## config.mk

```make
export PLATFORM = asap7
export DESIGN_NAME = multi_clk_divider
export DESIGN_NICKNAME = d
export VERILOG_FILES = /design/src/rtl/multi_clk_divider.sv
export SDC_FILE = /design/constraint.sdc
export NUM_CORES = 1
export LEC_CHECK = 0
export ABC_AREA = 0
export BUFFER_PORTS_ARGS = -buffer_cell BUFx4_ASAP7_75t_R
export CORE_ASPECT_RATIO = 1.5
export CORE_MARGIN = 2
export CORE_UTILIZATION = 40
export CORNER = BC
export CTS_BUF_LIST = BUFx4_ASAP7_75t_R
export DETAILED_ROUTE_END_ITERATION = 12
export HOLD_SLACK_MARGIN = 10.0
export MAX_ROUTING_LAYER = M5
export SETUP_SLACK_MARGIN = 40.0
export SLEW_MARGIN = 20
export SYNTH_ARGS = -nofsm -noshare
export SYNTH_HDL_FRONTEND = slang
export SYNTH_SLANG_ARGS = --single-unit
```

## constraint.sdc

```tcl
# times in ps, capacitances in fF
create_clock -name clk100 -period 420 [get_ports clk100]
set_input_delay 21 -clock clk100 [delete_from_list [all_inputs] [get_ports clk100]]
set_output_delay 21 -clock clk100 [all_outputs]
set_load 3 [all_outputs]
```

## src/rtl/multi_clk_divider.sv

```systemverilog
// Multi-channel 50%-duty clock divider with per-channel tick and glitch-free runtime reprogramming.
// Outputs registered; cfg_ready drops for a channel while its shadow config waits for a period boundary.
module multi_clk_divider #(
  parameter int NUM_CH       = 2,
  parameter int CNT_W        = 16,
  parameter int DEFAULT_HALF = 50,
  localparam int CH_W        = (NUM_CH > 1) ? $clog2(NUM_CH) : 1
) (
  input  logic              clk100,
  input  logic              reset_n,
  input  logic              cfg_valid,
  output logic              cfg_ready,
  input  logic [CH_W-1:0]   cfg_ch,
  input  logic [CNT_W-1:0]  cfg_half,
  input  logic              cfg_en,
  output logic [NUM_CH-1:0] div_clk,
  output logic [NUM_CH-1:0] div_tick,
  output logic [NUM_CH-1:0] ch_active
);

  logic [NUM_CH-1:0][CNT_W-1:0] cnt_q, cnt_d;
  logic [NUM_CH-1:0][CNT_W-1:0] half_q, half_d;
  logic [NUM_CH-1:0][CNT_W-1:0] pend_half_q, pend_half_d;
  logic [NUM_CH-1:0]            active_q, active_d;
  logic [NUM_CH-1:0]            div_clk_q, div_clk_d;
  logic [NUM_CH-1:0]            tick_q, tick_d;
  logic [NUM_CH-1:0]            pend_q, pend_d;
  logic [NUM_CH-1:0]            pend_en_q, pend_en_d;
  logic [NUM_CH-1:0]            cfg_sel;
  logic                         cfg_fire;

  // Out-of-range channel indices decode to no channel, so they are accepted and dropped.
  always_comb begin
    cfg_sel = '0;
    for (int i = 0; i < NUM_CH; i++) begin
      if (cfg_ch == CH_W'(i)) begin
        cfg_sel[i] = 1'b1;
      end
    end
  end

  assign cfg_ready = ~|(cfg_sel & pend_q);
  assign cfg_fire  = cfg_valid & cfg_ready;

  always_comb begin
    cnt_d       = cnt_q;
    half_d      = half_q;
    active_d    = active_q;
    div_clk_d   = div_clk_q;
    tick_d      = '0;
    pend_d      = pend_q;
    pend_half_d = pend_half_q;
    pend_en_d   = pend_en_q;
    for (int i = 0; i < NUM_CH; i++) begin
      if (active_q[i]) begin
        if (cnt_q[i] == half_q[i]) begin
          cnt_d[i]     = '0;
          div_clk_d[i] = ~div_clk_q[i];
          if (!div_clk_q[i]) begin
            tick_d[i] = 1'b1;
          end else if (pend_q[i]) begin
            // Falling edge closes a full period: the only safe point to swap config.
            half_d[i]   = pend_half_q[i];
            active_d[i] = pend_en_q[i];
            pend_d[i]   = 1'b0;
          end
        end else begin
          cnt_d[i] = cnt_q[i] + CNT_W'(1);
        end
      end else begin
        cnt_d[i]     = '0;
        div_clk_d[i] = 1'b0;
        if (pend_q[i]) begin
          half_d[i]   = pend_half_q[i];
          active_d[i] = pend_en_q[i];
          pend_d[i]   = 1'b0;
        end
      end
      // A transfer needs pend clear, so it never collides with an apply above.
      if (cfg_fire && cfg_sel[i]) begin
        pend_d[i]      = 1'b1;
        pend_half_d[i] = cfg_half;
        pend_en_d[i]   = cfg_en;
      end
    end
  end

  always_ff @(posedge clk100) begin
    if (!reset_n) begin
      for (int i = 0; i < NUM_CH; i++) begin
        cnt_q[i]       <= '0;
        half_q[i]      <= CNT_W'(DEFAULT_HALF);
        pend_half_q[i] <= CNT_W'(DEFAULT_HALF);
      end
      active_q  <= '1;
      div_clk_q <= '0;
      tick_q    <= '0;
      pend_q    <= '0;
      pend_en_q <= '0;
    end else begin
      cnt_q       <= cnt_d;
      half_q      <= half_d;
      pend_half_q <= pend_half_d;
      active_q    <= active_d;
      div_clk_q   <= div_clk_d;
      tick_q      <= tick_d;
      pend_q      <= pend_d;
      pend_en_q   <= pend_en_d;
    end
  end

  assign div_clk   = div_clk_q;
  assign div_tick  = tick_q;
  assign ch_active = active_q;

endmodule
```

-- Word level (Yosys, flattened, before mapping)
Index checks and enable logic that the tools add are counted.
- output and inout port bits: 7
- register bits: 106
- word-level logic and storage cells: 78
- muxes and demuxes: 30
- $add $sub $neg: 2
- reduce and logical (&&, ||, !) cells: 14
- eq/ne operators: 10
- bitwise operators: 7
- operator list (cell ; count):
    16-bit two-way mux ; 8
    16-bit by 1-bit adder with 16-bit output (second input constant) ; 2
    16-bit equality test ; 2
    1-bit two-way mux ; 22
    3-bit by 1-bit inequality test with 1-bit output (second input constant) ; 4
    2-bit AND reduction ; 6
    2-bit by 1-bit inequality test with 1-bit output (second input constant) ; 4
    3-bit AND reduction ; 2
    3-bit OR reduction ; 2
    1-bit inverter ; 5
    2-bit bitwise AND ; 1
    1-bit logical AND ; 2
    2-bit OR reduction ; 1
    1-bit bitwise AND ; 1
    1-bit logical NOT ; 1

-- Longest topological paths before layout
Gate-level depths: netlist of the first run.
- word-level depth: 8
- gate-level depth with buffers: 7
- mapped depth without buffers: 6

-- Least setup slack after synthesis of the first run
No wires, ideal clock.
- kind: register -> register
- from: register cnt_q[16] (netlist bit)
- to: register cnt_q[31] (netlist bit)
- path slack: 162.9 ps
- library setup time: 14.9 ps
- period minus slack after synthesis: 257.1 ps
- buffers on the path: 0
- arrival time: 242.1 ps
- stages on the path, launching flop included: 7
- data required time: 405.1 ps
- cell sequence: DFFHQNx1 -> OR5x1 -> OR5x1 -> OR5x1 -> OR3x1 -> XOR2x2 -> AND2x4
- cells in the longest elaborated chain, start to end: 2
- elaborated cells on any way between the ends: 3
- those cells by class: add/sub (1); eq/ne (1); reduce/logical (1)
- RTL lines (item ; RTL line ; source):
    start, declared ; 21 ; logic [NUM_CH-1:0][CNT_W-1:0] cnt_q, cnt_d;
    start signal, assigned ; 101 ; cnt_q <= cnt_d;
    parallel branches: the longest is 2 deep, another holds 16-bit by 1-bit adder with 16-bit output ; n/a ;
Several ways; the timed one is not identified.
A chain may end at the register's enable or synchronous reset.

-- Worst setup path in the final report of the first run
- from: register cnt_q[16] (netlist bit)
- to: register half_q[20] (netlist bit)
- cells in the longest elaborated chain, start to end: 3
- RTL lines (item ; RTL line ; source):
    16-bit equality test ; 56 ; if (cnt_q[i] == half_q[i]) begin
    2-bit by 1-bit inequality test with 1-bit output (no line) ; n/a ;
    2-bit AND reduction (no line) ; n/a ;
    end signal, assigned by index ; 92 ; half_q[i] <= CNT_W'(DEFAULT_HALF);
    end signal, assigned ; 102 ; half_q <= half_d;
    end, declared ; 22 ; logic [NUM_CH-1:0][CNT_W-1:0] half_q, half_d;
Every way passes these cells.

==> flow_summary.yaml, run 1 <==
clocking:
  cts_tree: "done"
  clock_path_buffers: 2
  ctsResizeCount: 0
  cts_made_buffers: 9
  worstSkewPairLatency_ps: 49
  path_clk_slew_ps: 22
  cts_sinks: 106
  cts_root_buf: "BUFx4"
  cts_max_level: 3
timing:
  skew_ps: 3.51
  finalSetupViolations: 0
  layout_setup_ws_ps: 138
  tightestPinTransition_ps: 209
  period_share_pct: 67.1
  hold_viol: 0
  min_period_ps: 282
  setup_tns_ps: 0
  rsz0062_at_grt: "no"
  fmax_ghz: 3.55
  relSlewSlack_pct: 34.8
  whs_ps: 16.0
  drv_slew: 0
yosys:
  synth_nets: 492
  yosysUniqueCellTypes: 24
  syn_inst: 471
  syn_area_per_cell_um2: 0.140
  syn-cell-area_um2: 66.0
  ys_seq_area_share_pct: 46.8
  ys_warn_count: 1
  ys_ff_latch: 106
cells_and_area:
  drive_gt1_share_pct: 39.5
  multi_input_area_um2: 31.5
  stdcell_area_um2: 74.2
  nFillCells: 794
  post-route-util_pct: 46.3
  antenna_cells: 0
  area_growth_pct: 12.4
  final_cells: 638
  regArea_um2: 30.9
  nets: 541
pwr:
  ir_drop_v: 0.00329
  p_clk_share_pct: 28.4
  p_seq_share_pct: 62.6
  p_sw_share_pct: 24.2
  leakagePower_nw: 48.5
  powerDensity_nw_per_um2: 8660
  power.net_switching_uw: 156
  pwr-share-comb_pct: 9.0
  p_int_uw: 487
  total_power_uw: 642
routing:
  drcViolationCount: 0
  ant_nets: 0
  via_per_inst: 6.06
  drt_iter0_drc: 145
  vias: 3866
  wl_per_cell_um: 1.71
  drt-total-wl_mm: 1.09
  drt_pre_antenna_iters: 4
setup_path:
  worstPathRequired_ps: 462
  worst-path-buf-inv: 0
  critical_path.top_delay_family: "compound AO/OA/AOI/OAI gates"
  worst_setup_path_end_kind: "register"
  cp_slowest_cell: "AO32x1"
  worstSetupStartpointType: "register"
  worst-endpoint-arrival_ps: 324
  rr_worst_depth: 6
  critPathKind: "register to register"
  slowest_delay_ps: 92
  r2r_end: "half_q[20]$_SDFFE_PN1P_"
  worstPathMaxFanout: 32
  path_cells: "XNOR2x2 -> AND4x1 -> AND5x1 -> AO32x1 -> OR2x2 -> AO21x1"
  r2r_setup_slack_ps: 138
  r2r-start: "cnt_q[16]$_SDFF_PP0_"
min_path:
  hold-path-endpoint: "pend_half_q[20]$_SDFFE_PN1P_"
  hold_depth: 4
  hold_class: "input pin to register"
  min_from: "cfg_half[4]"
global_route:
  grt_usage_pct: 6.11
  grt_pass1_vias: 3723
  grt_max_degree: 63
  grt-ovfl-total: 0
  grt_pass1_wl_mm: 1.75
floorplan:
  rows: 57
  io_pins: 28
  initial_core_util_pct: 41.2
  die_w_um: 14.5
  core_area_um2: 160
  die_h_um: 19.7
  die-area_um2: 286
placed_design:
  dp.cells: 592
  io_buffers: 27
  gp_congestion: 0.550
  hpwlAfterDp_um: 780
  placed_area_um2: 70.6
  place_ws_ps: 134
run_status:
  status: "complete, no violations"
flow_run:
  drv_cap: 0
[logic make-up after synthesis]
| logic type | synth area share [%] |
|---|---|
| simple gates | 24.1 |
| compound gates | 13.6 |
| buf+inv | 5.50 |
| xor+xnor | 9.96 |
| flops | 46.8 |
[cells in the mapped netlist]
cell / count / area share (%)
XNOR2x2: 34 / 8.3
AND4x1: 4 / 0.62
OR3x4: 2 / 0.40
NOR2x1: 2 / 0.27
INVx1: 48 / 3.2
NAND2x1: 84 / 11
AO21x1: 13 / 1.7
OA21x2: 2 / 0.31
AO221x1: 2 / 0.44
DFFHQNx1: 106 / 47
XOR2x2: 7 / 1.7
AND2x2: 9 / 1.2
OA211x2: 56 / 9.9
AND3x1: 27 / 3.6
AND5x1: 5 / 0.88
AND2x4: 1 / 0.22
AO32x1: 2 / 0.35
OR3x1: 12 / 1.6
OAI21x1: 5 / 0.88
BUFx2: 21 / 2.3
OR2x2: 19 / 2.5
OR4x1: 3 / 0.46
OR2x4: 3 / 0.53
OR5x1: 4 / 0.71
[cell usage in the layout, fill, tap and decap left out, types with 3 or more instances in the layout]
cell	netlist	layout
OR4x1	3	3
AND4x1	4	4
OR3x1	12	12
XOR2x2	7	7
AND5x1	5	5
DFFHQNx1	106	106
NAND2x1	84	84
OAI21x1	5	5
AO21x1	13	13
OR5x1	4	4
AND3x1	27	27
OR2x4	3	3
INVx1	48	48
INVx2	0	5
AND2x2	9	9
XNOR2x2	34	34
OA211x2	56	56
BUFx2	21	31
OR2x2	19	19
BUFx4	0	37
[worst max path at each step]
stage / startpoint / end / cells after the start
after floorplan: cnt_q[16]$_SDFF_PP0_ / cnt_q[31]$_SDFF_PP0_ / 6
after global placement: cnt_q[16]$_SDFF_PP0_ / half_q[21]$_SDFFE_PN1P_ / 6
after detailed placement: cnt_q[16]$_SDFF_PP0_ / half_q[21]$_SDFFE_PN1P_ / 6
after CTS: cnt_q[16]$_SDFF_PP0_ / half_q[20]$_SDFFE_PN1P_ / 6
after global routing: cnt_q[17]$_SDFF_PP0_ / half_q[21]$_SDFFE_PN1P_ / 6
final: cnt_q[16]$_SDFF_PP0_ / half_q[20]$_SDFFE_PN1P_ / 6
[repair_timing]
action                                 in CTS  in global routing
endpoints found under the hold margin      32                  3
hold buffers                               29                  2
setup buffers                               0                  0
[state kept, by name, summed over array words and instances, names as in the netlist]
register / cells
pend_q: 2
div_tick: 2
div_clk: 2
pend_half_q: 32
pend_en_q: 2
half_q: 32
ch_active: 2
cnt_q: 32
[layer usage]
metal  up-vias  track usage [%]  wire (µm)  share of wire [%]
M4          42             1.40         43                3.9
M3         108             10.0        580                 53
M2        2046             9.24        414                 38
M5           0             2.06         55                5.0
M7           -                -          0                  0
M6           0                -          0                  0
M1        1670                -          -                  -
[area by class of cell]
type / instances / area share [%]
Multi-Input combinational cell: 296 / 42.4
Inverter: 48 / 2.83
Timing Repair Buffer: 59 / 6.88
Tap cell: 114 / 4.48
Clock buffer: 10 / 1.38
Clock inverter: 5 / 0.393
Sequential cell: 106 / 41.7
[power by group through the flow]
stage	sequential, mW	clock [mW]	combinational, mW
after CTS	0.402	0.185	0.0575
after global routing	0.403	0.195	0.0603
after floorplan	0.417	0	0.0397
after global placement	0.418	0	0.0510
final	0.402	0.183	0.0576
after detailed placement	0.418	0	0.0513
[tightest hold or removal path, cell delays in order]
cell,delay [ps]
BUFx2,11
BUFx4,17
OR2x2,15
AO21x1,14
No activity file was read; power rests on OpenSTA's default activity.
==> run 2, diff against run 1 <==
--- a/config.mk
+++ b/config.mk
@@ -5,7 +5,7 @@
 export SDC_FILE = /design/constraint.sdc
 export NUM_CORES = 1
 export LEC_CHECK = 0
-export ABC_AREA = 0
+export ABC_AREA = 1
 export BUFFER_PORTS_ARGS = -buffer_cell BUFx4_ASAP7_75t_R
 export CORE_ASPECT_RATIO = 1.5
 export CORE_MARGIN = 2
==> constraint.sdc (replaced) <==
# times in ps, capacitances in fF
create_clock -name clk100 -period 245 [get_ports clk100]
set_input_delay 12.25 -clock clk100 [delete_from_list [all_inputs] [get_ports clk100]]
set_output_delay 12.25 -clock clk100 [all_outputs]
set_load 3 [all_outputs]
==> flow_summary.yaml, run 2 <==
routing:
  drt_pre_antenna_iters: 3
  wl_m3_um: 791
  drt-total-wl_mm: 1.38
  m4_wirelength_um: 48
  wl_per_cell_um: 1.54
  ant_nets: 0
  drt_iter0_drc: 70
  vias: 5122
  m2Wirelength_um: 491
  via_per_inst: 5.72
  drcViolationCount: 0
clocking:
  cts_made_buffers: 9
  clock_path_buffers: 2
  path_clk_slew_ps: 21
  cts_sinks: 106
  cts_tree: "done"
  cts_max_level: 3
  worstSkewPairLatency_ps: 51
  cts_root_buf: "BUFx4"
yosys:
  yosys.area.top_type: "DFFHQNx1"
  syn_area_per_cell_um2: 0.127
  synth.area.top_cells: "DFFHQNx1 (39%), NAND2x1 (10%), OA21x2 (7.2%), AOI21x1 (6.6%), INVx1 (5.5%)"
  ys_ff_latch: 106
  yosysUniqueCellTypes: 26
  synthXorXnorAreaFrac_pct: 10.8
  synth_commonest_cells: "DFFHQNx1 (106), INVx1 (100), NAND2x1 (93), OA21x2 (56), AOI21x1 (45)"
  synth_nets: 648
  synth_compound_area_share_pct: 21.1
  synthAdderAreaFrac_pct: 0
  ys_warn_count: 1
  synth_ff_type: "DFFHQNx1"
  syn_inst: 627
  yosys.area.top_type_share_pct: 38.8
  synthSimpleGateAreaFrac_pct: 21.2
  ys_seq_area_share_pct: 38.8
  syn-cell-area_um2: 79.7
  synth-async-reset-ratio_pct: 0
  yosysMostFrequentCell: "DFFHQNx1"
  synth_comb_area_leader: "simple AND/OR/NAND/NOR gates"
setup_path:
  slowest_delay_ps: 53
  r2r_end: "half_q[30]$_SDFFE_PN0P_"
  critPathKind: "register to register"
  worstPathMaxFanout: 13
  rr_worst_depth: 9
  worstPathRequired_ps: 282
  path_cells: "XNOR2x2 -> NAND2x1 -> NOR2x1 -> NAND2x1 -> NOR2x1 -> AOI21x1 -> BUFx6f -> OAI21x1 -> AOI21x1"
  worstSetupStartpointType: "register"
  r2r_setup_slack_ps: 43
  worst_setup_path_end_kind: "register"
  cp_slowest_cell: "DFFHQNx2"
  critPathLaunch: "cnt_q[17]$_SDFF_PP0_"
  r2r-start: "cnt_q[17]$_SDFF_PP0_"
  worst-endpoint-arrival_ps: 239
floorplan:
  core_area_um2: 195
  die_h_um: 21.3
  initial_core_util_pct: 40.9
  die_w_um: 15.5
  io_pins: 28
  die-area_um2: 330
  rows: 63
cells_and_area:
  mostFrequentLayoutCells: "INVx1 (98), NAND2x1 (91), DFFHQNx1 (89)"
  area_growth_pct: 21.1
  nFillCells: 1021
  regArea_um2: 31.2
  nets: 786
  drive_gt1_share_pct: 40.1
  final_common_cell: "INVx1"
  multi_input_area_um2: 42.6
  final_cells: 896
  antenna_cells: 0
  post-route-util_pct: 49.6
  stdcell_area_um2: 96.5
  reg_top3: "cnt_q x32, half_q x32, pend_half_q x32"
pwr:
  powerDensity_nw_per_um2: 12300
  total_power_mw: 1.18
  leakagePower_nw: 65.5
  ir_drop_v: 0.00462
placed_design:
  dp.cells: 768
  gp_congestion: 0.571
  place_ws_ps: 29.3
  hpwlAfterDp_um: 998
  placed_area_um2: 85.2
  io_buffers: 27
global_route:
  grt_pass1_wl_mm: 2.27
  grt-ovfl-total: 0
  grt_pass1_vias: 5054
  grt_max_degree: 42
  grt_usage_pct: 6.73
run_status:
  status: "complete, no violations"
min_path:
  min_from: "reset_n"
  hold_class: "input pin to register"
  hold-path-endpoint: "pend_q[1]$_SDFFE_PN0P_"
  hold_depth: 3
flow_run:
  drv_cap: 0
timing:
  rsz0062_at_grt: "yes"
  relSlewSlack_pct: 61.1
  period_share_pct: 82.6
  skew_ps: 4.16
  fmax_ghz: 4.94
  min_period_ps: 202
  tightestPinTransition_ps: 125
  layout_setup_ws_ps: 42.6
  whs_ps: 11.7
  drv_slew: 0
  setup_tns_ps: 0
  finalSetupViolations: 0
  hold_viol: 0
[run 2: cell types whose count changed after synthesis, moves of 10 or more]
| cell | previous run | this run |
|---|---|---|
| XOR2x2 | 7 | 23 |
| AOI21x1 | 0 | 45 |
| NOR2x1 | 2 | 44 |
| OA21x2 | 2 | 56 |
| OA211x2 | 56 | 2 |
| OR2x2 | 19 | 1 |
| OAI21x1 | 5 | 32 |
| INVx1 | 48 | 100 |
| XNOR2x2 | 34 | 21 |
| OR3x1 | 12 | 2 |
[run 2: cells by family (layout without fill, tap and decap cells)]
family,after synthesis,in the layout
simple gates,187,187
compound gates,157,157
buf+inv,124,267
flops,106,106
xor+xnor,53,53
[run 2: how the worst max path moves through the flow]
stage | end | slack (ps) | depth (start not counted)
2_1_floorplan | half_q[10]$_SDFFE_PN0P_ | 40 | 9
3_3_place_gp | cnt_q[26]$_SDFF_PP0_ | 32 | 8
3_5_place_dp | cnt_q[26]$_SDFF_PP0_ | 29 | 8
4_1_cts | half_q[30]$_SDFFE_PN0P_ | 40 | 9
5_1_grt | half_q[30]$_SDFFE_PN0P_ | 34 | 9
6_report | half_q[30]$_SDFFE_PN0P_ | 43 | 9
[run 2: area by class of cell]
class | count | area share, %
clock buffers | 13 | 1.37
clock inverters | 3 | 0.211
inverters | 101 | 4.62
multi-input cells | 397 | 44.1
flip-flops and latches | 106 | 32.3
well taps | 126 | 3.81
repair buffers | 150 | 13.6
[run 2: what timing repair did]
item / CTS / global route
hold buffers: 64 / 1
cloned: 0 / 3
hold endpoints to repair: 36 / 1
gates resized for setup: 14 / 20
pin swaps: 2 / 13
endpoints found under the setup margin: 45 / 41
setup buffers: 20 / 24
[run 2: power by group]
part / leakage, nW / switching, mW / internal [mW]
registers: 17.6 / 0.0106 / 0.671
logic: 46.8 / 0.0742 / 0.0841
clock network: 1.12 / 0.212 / 0.132
total: 65.5 / 0.296 / 0.888
[run 2: worst max-delay path, delay by kind of cell (launching register included)]
family,cells,cell delay [ps]
compound gates,3,34
xor+xnor,1,28
buf+inv,1,19
flops,1,53
simple gates,4,49
[run 2: metal layers]
metal,track usage (%),share of wire (%),up-vias
M1,-,-,2219
M2,9.42,36,2755
M3,12.3,57,107
M4,1.20,3.5,41
M5,1.86,3.5,0
M6,-,0,0
M7,-,0,-
